### config.mk
export PLATFORM = ihp-sg13g2
export DESIGN_NAME = fwd_scoreboard
export DESIGN_NICKNAME = d
export VERILOG_FILES = /design/src/rtl/fwd_scoreboard_pkg.sv /design/src/rtl/fwd_scoreboard_match.sv /design/src/rtl/fwd_scoreboard.sv
export SDC_FILE = /design/constraint.sdc
export NUM_CORES = 1
export LEC_CHECK = 0
export ABC_AREA = 1
export BUFFER_PORTS_ARGS = -buffer_cell sg13g2_buf_2
export CORE_AREA = 18 18 81 84
export CTS_BUF_LIST = sg13g2_buf_4
export DETAILED_ROUTE_END_ITERATION = 8
export DIE_AREA = 0 0 99 102
export PLACE_DENSITY_LB_ADDON = 0.2
export SYNTH_ARGS = -nofsm -noshare
export SYNTH_HDL_FRONTEND = slang
export SYNTH_HIERARCHICAL = 1
export SYNTH_SLANG_ARGS = --single-unit
### constraint.sdc
create_clock -name clk -period 1.1 [get_ports clk]
set_clock_uncertainty 0.1 [all_clocks]
set_input_delay 0.33 -clock clk [delete_from_list [all_inputs] [get_ports clk]]
set_output_delay 0.33 -clock clk [all_outputs]
set_load 0.01 [all_outputs]
### src/rtl/fwd_scoreboard_pkg.sv
// Shared types and constants for the fewcore hazard/forwarding scoreboard.
// Latency: n/a (types and constants only).
// Backpressure: n/a.
package fewcore_pkg;

    // Default register address width. Scoreboard entries store rd at this width.
    localparam int REG_AW_DEF = 5;

    // Forwarding select value meaning "take the operand from the register file".
    localparam int FWD_SEL_RF = 0;

    // One in-flight writer slot.
    typedef struct packed {
        logic                  valid;
        logic [REG_AW_DEF-1:0] rd;
        logic                  is_load;
    } sb_entry_t;

    // Width of a select that can encode the register file plus one code per stage.
    function automatic int sel_width(input int depth);
        return $clog2(depth + 1);
    endfunction

endpackage

### src/rtl/fwd_scoreboard_match.sv
// Per-operand priority encoder: finds the youngest in-flight writer of rs.
// Latency: purely combinational.
// Backpressure: none; not_ready tells the parent to stall on a young load.
//
// Ports:
//   entries   : scoreboard contents, index 0 = youngest (execute output)
//   en        : decode slot valid; no forwarding is requested when low
//   rs        : source register to look up; register 0 never matches
//   sel       : 0 = register file, k+1 = forward from stage k
//   not_ready : the winning writer is a load whose data is not yet forwardable
module fwd_match
    import fewcore_pkg::*;
#(
    parameter int DEPTH    = 2,
    parameter int LOAD_LAT = 1,
    parameter int SEL_W    = sel_width(DEPTH),
    parameter int REG_AW   = REG_AW_DEF
) (
    input  sb_entry_t [DEPTH-1:0] entries,
    input  logic                  en,
    input  logic [REG_AW-1:0]     rs,
    output logic [SEL_W-1:0]      sel,
    output logic                  not_ready
);

    // Scan from oldest to youngest so the youngest match is the last to
    // assign and therefore wins.
    always_comb begin
        sel       = SEL_W'(FWD_SEL_RF);
        not_ready = 1'b0;
        if (en && (rs != '0)) begin
            for (int k = DEPTH - 1; k >= 0; k--) begin
                if (entries[k].valid && (entries[k].rd == REG_AW_DEF'(rs))) begin
                    sel       = SEL_W'(k + 1);
                    not_ready = entries[k].is_load && (k < LOAD_LAT);
                end
            end
        end
    end

endmodule

### src/rtl/fwd_scoreboard.sv
// Hazard/forwarding unit: shift-register scoreboard of in-flight writers beside decode.
// Latency: selects, stall and flush are combinational; scoreboard advances every clk.
// Backpressure: stall holds fetch/decode and inserts a bubble; flush kills the decode slot.
//
// Ports:
//   clk, reset (async, active-low)
//   id_valid/id_rs1/id_rs2/id_rd/id_we/id_is_load : decode-slot instruction
//   ex_branch_taken : taken branch resolved in execute this cycle
//   stall, flush, fwd_sel_rs1, fwd_sel_rs2, inflight : hazard outputs
//   stall_cnt, flush_cnt : saturating event counters, present only when
//                          FWD_SCOREBOARD_STATS_EN is defined
// REG_AW must not exceed fewcore_pkg::REG_AW_DEF (width of the stored rd).
module fwd_scoreboard
    import fewcore_pkg::*;
#(
    parameter int REG_AW    = REG_AW_DEF,
    parameter int FWD_DEPTH = 2,
    parameter int LOAD_LAT  = 1,
    parameter int SEL_W     = sel_width(FWD_DEPTH)
) (
    input  logic                 clk,
    input  logic                 reset,
    input  logic                 id_valid,
    input  logic [REG_AW-1:0]    id_rs1,
    input  logic [REG_AW-1:0]    id_rs2,
    input  logic [REG_AW-1:0]    id_rd,
    input  logic                 id_we,
    input  logic                 id_is_load,
    input  logic                 ex_branch_taken,
    output logic                 stall,
    output logic                 flush,
    output logic [SEL_W-1:0]     fwd_sel_rs1,
    output logic [SEL_W-1:0]     fwd_sel_rs2,
    output logic [FWD_DEPTH-1:0] inflight
`ifdef FWD_SCOREBOARD_STATS_EN
    ,
    output logic [31:0]          stall_cnt,
    output logic [31:0]          flush_cnt
`endif
);

    sb_entry_t [FWD_DEPTH-1:0] sb;
    sb_entry_t                 new_entry;
    logic                      nr_rs1;
    logic                      nr_rs2;
    logic                      issue;

    fwd_match #(
        .DEPTH    (FWD_DEPTH),
        .LOAD_LAT (LOAD_LAT),
        .SEL_W    (SEL_W),
        .REG_AW   (REG_AW)
    ) u_match_rs1 (
        .entries   (sb),
        .en        (id_valid),
        .rs        (id_rs1),
        .sel       (fwd_sel_rs1),
        .not_ready (nr_rs1)
    );

    fwd_match #(
        .DEPTH    (FWD_DEPTH),
        .LOAD_LAT (LOAD_LAT),
        .SEL_W    (SEL_W),
        .REG_AW   (REG_AW)
    ) u_match_rs2 (
        .entries   (sb),
        .en        (id_valid),
        .rs        (id_rs2),
        .sel       (fwd_sel_rs2),
        .not_ready (nr_rs2)
    );

    // Flush is gated by reset so every output reads zero while reset is held,
    // even if execute is still presenting a stale taken branch.
    assign flush = ex_branch_taken & reset;
    assign stall = id_valid & (nr_rs1 | nr_rs2) & ~flush;
    assign issue = id_valid & ~stall & ~flush;

    // Anything that does not issue a real writer enters as an all-zero bubble.
    always_comb begin
        new_entry = '0;
        if (issue && id_we && (id_rd != '0)) begin
            new_entry.valid   = 1'b1;
            new_entry.rd      = REG_AW_DEF'(id_rd);
            new_entry.is_load = id_is_load;
        end
    end

    always_ff @(posedge clk or negedge reset) begin
        if (!reset) begin
            sb <= '0;
        end else begin
            for (int k = FWD_DEPTH - 1; k > 0; k--) begin
                sb[k] <= sb[k-1];
            end
            sb[0] <= new_entry;
        end
    end

    always_comb begin
        inflight = '0;
        for (int k = 0; k < FWD_DEPTH; k++) begin
            inflight[k] = sb[k].valid;
        end
    end

`ifdef FWD_SCOREBOARD_STATS_EN
    // Counters stick at all-ones instead of wrapping.
    always_ff @(posedge clk or negedge reset) begin
        if (!reset) begin
            stall_cnt <= '0;
            flush_cnt <= '0;
        end else begin
            if (stall && (stall_cnt != '1)) begin
                stall_cnt <= stall_cnt + 32'd1;
            end
            if (flush && (flush_cnt != '1)) begin
                flush_cnt <= flush_cnt + 32'd1;
            end
        end
    end
`endif

endmodule

==> flow_metrics.tcl, run 1 <==
set metrics [dict create \
    outcome "finished with violations" \
    violations "negative setup slack" \
    cpPeakStageDelay_ns 0.13 \
    clockBufferDepth 2 \
    postSynthAreaPerCell_um2 12.2 \
    post-route-period-util 1.35 \
    slew_headroom 0.929 \
    grt_setup_unrepaired "true" \
    placed_cell_area_um2 2260 \
    fillers 236 \
    ir_worst_vdd_v 0.00460 \
    ant_nets 0 \
    grt_pass1_wl_mm 6.29 \
    syn_inst 141 \
    initial_core_util 0.430 \
    multi_input_area_um2 1020 \
    cp_common_cell "nor2_2" \
    ff_latch_area_um2 644 \
    finalSetupViolations 12 \
    cap_violations 0 \
    clock_latency_ns 0.17 \
    layout_common_cells "36 x buf_1, 24 x buf_2, 19 x nand2_1" \
    ioPinCount 29 \
    vias 1028 \
    worstPathRequired_ns 0.67 \
    overflow 0 \
    final_common_cell "buf_1" \
    path_clk_slew_ns 0.05 \
    die_area_um2 10100 \
    hold_path_end "sb[12]" \
    grt_max_degree 9 \
    fmax_ghz 0.672 \
    power.leakage_nw 103 \
    grt_pass1_vias 1051 \
    final_area_um2 2590 \
    cts_tree "built" \
    io_buffers 28 \
    worstMarginPinSlew_ns 0.177 \
    drive_above_1_share 0.434 \
    r2r_start "sb[4]" \
    period_needed_ns 1.49 \
    grt.total_usage 0.0565 \
    r2r_slack_ns -0.13 \
    worst_setup_path_end_kind "output port" \
    ff2ff_path_depth 14 \
    htree_levels 1 \
    wl_mm 3.92 \
    hp-start "sb[5]" \
    min_delay_path_depth 0 \
    clock-sinks 13 \
    path_max_fanout 4 \
    hpwl_mm 3.00 \
    die_x_um 99 \
    path_class "in2out" \
    taps 0 \
    p_per_area_nw_per_um2 417 \
    wl_per_cell_um 18.5 \
    final.setup.worst_slack_ns -0.388 \
    synth_fp_nets 162 \
    cts_buffers 3 \
    fin_util 0.647 \
    final_max_slew_viol_count 0 \
    path_cells "buf_8 -> inv_8 -> nor2_2 -> nor2_2 -> nand2_2 -> nor2_2 -> nand3_1 -> buf_1 -> buf_1 -> inv_1 -> buf_2" \
    critPathSlowestCell "nand3_1" \
    drv_fanout 0 \
    syn_to_final_growth_pct 50.4 \
    hold_path.class "reg2reg" \
    hold_viol_final 0 \
    fin_nets 234 \
    drtIter0Drc 51 \
    critPathLaunchType "primary input" \
    dr.pass1.iters 4 \
    remaining_drc_errors 0 \
    synth_area_um2 1720 \
    cp.arrival_ns 1.06 \
    ys_warn_count 5 \
    fp.coreArea_um2 4010 \
    vias_per_cell 4.85 \
    cts-root-buf "buf_4" \
    gp_routability_congestion 0.545 \
    die_h_um 102 \
    holdWs_ns 0.153 \
    rows 17 \
    antenna_cells 0 \
    fin_total_pwr_mw 1.08 \
    reg2reg_to "sb[4]" \
    antenna_found_initial 0 \
]
## layout make-up
type,count,area share
multi-input combinational,102,0.393
timing repair buffer,69,0.272
sequential,13,0.248
inverter,24,0.0679
clock buffer,3,0.0168
clock inverter,1,0.00210
## metrics by stage
| stage | cells | setup TNS [ns] | setup WS [ns] |
|---|---|---|---|
| 2_1_floorplan | 141 | -0.325 | -0.135 |
| 3_3_place_gp | 203 | -3.21 | -0.346 |
| 3_5_place_dp | 203 | -3.54 | -0.367 |
| 4_1_cts | 210 | -2.26 | -0.354 |
| 5_1_grt | 212 | -3.89 | -0.476 |
| 6_report | 212 | -2.70 | -0.388 |
## critical path: cells and delay by family
kind / cells / cell delay (ns)
simple gates: 5 / 0.35
buf+inv: 6 / 0.37
## what timing repair did
item,4_1_cts,5_1_grt
hold buffers,0,0
resized for setup,24,23
setup buffers,4,4
endpoints found under the setup margin,12,12
pin swaps,18,5
## registers in the layout (all words and copies together) (netlist names)
signal,flops
sb,11
inflight,2
## how the worst max path moves through the flow
stage / endpoint / cells after the start / from
6_report: fwd_sel_rs2[0] / 11 / id_rs2[0]
4_1_cts: stall / 9 / sb[1]
2_1_floorplan: stall / 9 / id_rs1[0]
5_1_grt: stall / 9 / sb[3]
3_3_place_gp: stall / 11 / id_rs2[0]
3_5_place_dp: stall / 11 / id_rs2[0]
## layer usage
layer	up-vias	GRT usage	wire length [um]
Metal3	20	0.0747	1510
Metal4	0	0.00470	135
Metal1	571	-	-
Metal2	437	0.156	2270
Metal5	-	0	0
## power breakdown
group / internal (mW) / switching [mW] / total (mW)
Sequential: 0.660 / 0.0120 / 0.672
Combinational: 0.114 / 0.0921 / 0.206
Clock: 0.103 / 0.100 / 0.204
Note: power is estimated with default switching activity, not from simulation.
==> run 2, diff against run 1 <==
==> constraint.sdc (replaced) <==
create_clock -name clk -period 1.64 [get_ports clk]
set_clock_uncertainty 0.1 [all_clocks]
set_input_delay 0.492 -clock clk [delete_from_list [all_inputs] [get_ports clk]]
set_output_delay 0.492 -clock clk [all_outputs]
set_load 0.01 [all_outputs]
==> run 2 against run 1 <==
Compared with the run above: the run still ends with negative setup slack unresolved; combinational power fell by 29%; non-clock buffer count fell by 15; setup slack improved by 0.27 ns; register-to-register slack improved by 0.54 ns; clock power fell by 34%; final area rose by 0.84%; critical endpoint is now stall; largest power group unchanged.
==> flow_metrics.tcl, run 2 (synthesis gave the netlist of run 1 again) <==
set metrics [dict create \
    grt_pass1_vias 970 \
    cts-root-buf "buf_4" \
    grt_pass1_wl_mm 5.92 \
    grt_max_degree 9 \
    clockBufferDepth 2 \
    worstMarginPinSlew_ns 0.181 \
    wl_metal2_mm 2.15 \
    final_common_cell "buf_1" \
    layout_common_cells "24 x buf_1, 20 x nand2_1, 18 x buf_2" \
    die_h_um 102 \
    violations "negative setup slack" \
    placed_cells 193 \
    fmax_ghz 0.569 \
    pwr-share-comb 0.202 \
    grt_setup_unrepaired "true" \
    cap_violations 0 \
    path_max_fanout 4 \
    slew_headroom 0.928 \
    die_area_um2 10100 \
    syn_to_final_growth_pct 51.7 \
    path_clk_slew_ns 0.04 \
    cts_tree "built" \
    drv_fanout 0 \
    largest_reg_flops 11 \
    die_x_um 99 \
    crit_family "simple AND/OR/NAND/NOR gates" \
    drtIter0Drc 37 \
    antenna_cells 0 \
    grt.total_usage 0.0530 \
    fp.coreArea_um2 4010 \
    p_per_area_nw_per_um2 279 \
    wl_per_cell_um 18.0 \
    vias_per_cell 4.77 \
    critPathLaunchType "primary input" \
    antenna_found_initial 0 \
    vias 940 \
    initial_core_util 0.430 \
    path_cells "buf_16 -> inv_8 -> nor2_2 -> nor2_2 -> nand2_2 -> nor2_2 -> nand3_1 -> nor2b_2 -> nor2_2 -> nor2_2 -> buf_2" \
    fin_tns_setup_ns -0.245 \
    wl_metal4_um 87 \
    seq_power_share 0.615 \
    cp.arrival_ns 1.16 \
    post-route-period-util 1.07 \
    cp_common_cell "nor2_2" \
    final_area_um2 2610 \
    regMostFlops "sb" \
    worst_setup_path_end_kind "output port" \
    placed_cell_area_um2 2150 \
    drive_above_1_share 0.416 \
    path_buf_inv 3 \
    ioPinCount 29 \
    ant_nets 0 \
    taps 0 \
    critPathSlowestCell "nand3_1" \
    clock_latency_ns 0.17 \
    io_buffers 28 \
    finalSetupViolations 4 \
    wl_mm 3.55 \
    remaining_drc_errors 0 \
    outcome "finished with violations" \
    cts_buffers 3 \
    clock-sinks 13 \
    ir_worst_vdd_v 0.00303 \
    hpwl_mm 2.83 \
    worstPathRequired_ns 1.05 \
    instances_no_fill 197 \
    fin_nets 219 \
    final.setup.worst_slack_ns -0.116 \
    overflow 0 \
    switching_share 0.180 \
    hold_path.class "reg2reg" \
    clockPowerShare 0.183 \
    final_max_slew_viol_count 0 \
    gp_routability_congestion 0.529 \
    dr.pass1.iters 4 \
    hold_viol_final 0 \
    period_needed_ns 1.76 \
    htree_levels 1 \
    path_class "in2out" \
    cts_hold_buffers 0 \
    cellInternalPower_uw 599 \
    cpPeakStageDelay_ns 0.12 \
    rows 17 \
    fillers 204 \
    power.leakage_nw 109 \
    dr_wl_metal3_mm 1.31 \
    p_switching_uw 132 \
]
==> run 2: cell count changes in the layout (fill, tap and decap cells not counted), moves of 4 or more <==
cell,before,now
buf_2,24,18
dfrbpq_1,9,13
buf_16,1,5
buf_1,36,24
dfrbpq_2,4,0
==> run 2: area by class of cell <==
| cell class | instances | area (um2) | share of cell area |
|---|---|---|---|
| clock buffer | 3 | 43.5 | 0.0167 |
| clock inverter | 1 | 5.44 | 0.00208 |
| sequential | 13 | 637 | 0.244 |
| timing repair buffer | 54 | 729 | 0.279 |
| multi-input combinational | 102 | 1020 | 0.390 |
| inverter | 24 | 180 | 0.0687 |
==> run 2: worst reg2reg max path, stage delays in order (launching register included) <==
cell	delay [ns]
dfrbpq_1	0.28
nor2_2	0.08
nor2_2	0.08
nand2_2	0.05
nor2_2	0.06
nand3_1	0.12
nor2b_2	0.07
nor2_2	0.04
buf_1	0.07
nand2_2	0.03
nor2_2	0.04
inv_2	0.05
nor2b_1	0.04
==> run 2: worst paths after layout <==
path | startpoint | to | slack, ns | cells after the start
hold / removal | sb[2] | sb[9] | 0.14 | 0
max in group asynchronous | reset | inflight[0] | 0.72 | 2
hold reg to reg | sb[2] | sb[9] | 0.14 | 0
min in group asynchronous | reset | sb[5] | 0.47 | 1
setup / recovery | id_rs2[0] | stall | -0.12 | 11
setup reg to reg | sb[1] | sb[3] | 0.41 | 12
==> run 2: metrics by stage <==
step | worst slack, ns | util | hold slack, ns | total power, mW
final | -0.116 | 0.652 | 0.142 | 0.731
after global routing | -0.230 | 0.652 | 0.155 | 0.759
after CTS | -0.110 | 0.639 | 0.147 | 0.726
after detailed placement | -0.156 | 0.537 | 0.135 | 0.557
after global placement | -0.155 | 0.537 | 0.131 | 0.555
after floorplan | 0.0500 | - | 0.117 | 0.506
==> run 2: per-layer routing <==
metal,track usage,up-vias,share of wire
Metal5,0,-,0
Metal3,0.0680,17,0.37
Metal4,0.00282,0,0.025
Metal2,0.150,383,0.61
Metal1,-,540,-
==> run 2: power groups by stage <==
stage	registers [mW]	logic, mW	clock network [mW]
final	0.450	0.147	0.134
after global routing	0.450	0.160	0.148
after CTS	0.450	0.141	0.135
after detailed placement	0.455	0.102	0
after global placement	0.455	0.100	0
after floorplan	0.453	0.0528	0
==> run 2: timing repair <==
action,CTS,global route
setup buffers,3,0
setup endpoints to repair,5,5
gates resized for setup,44,6
pin swaps,13,6
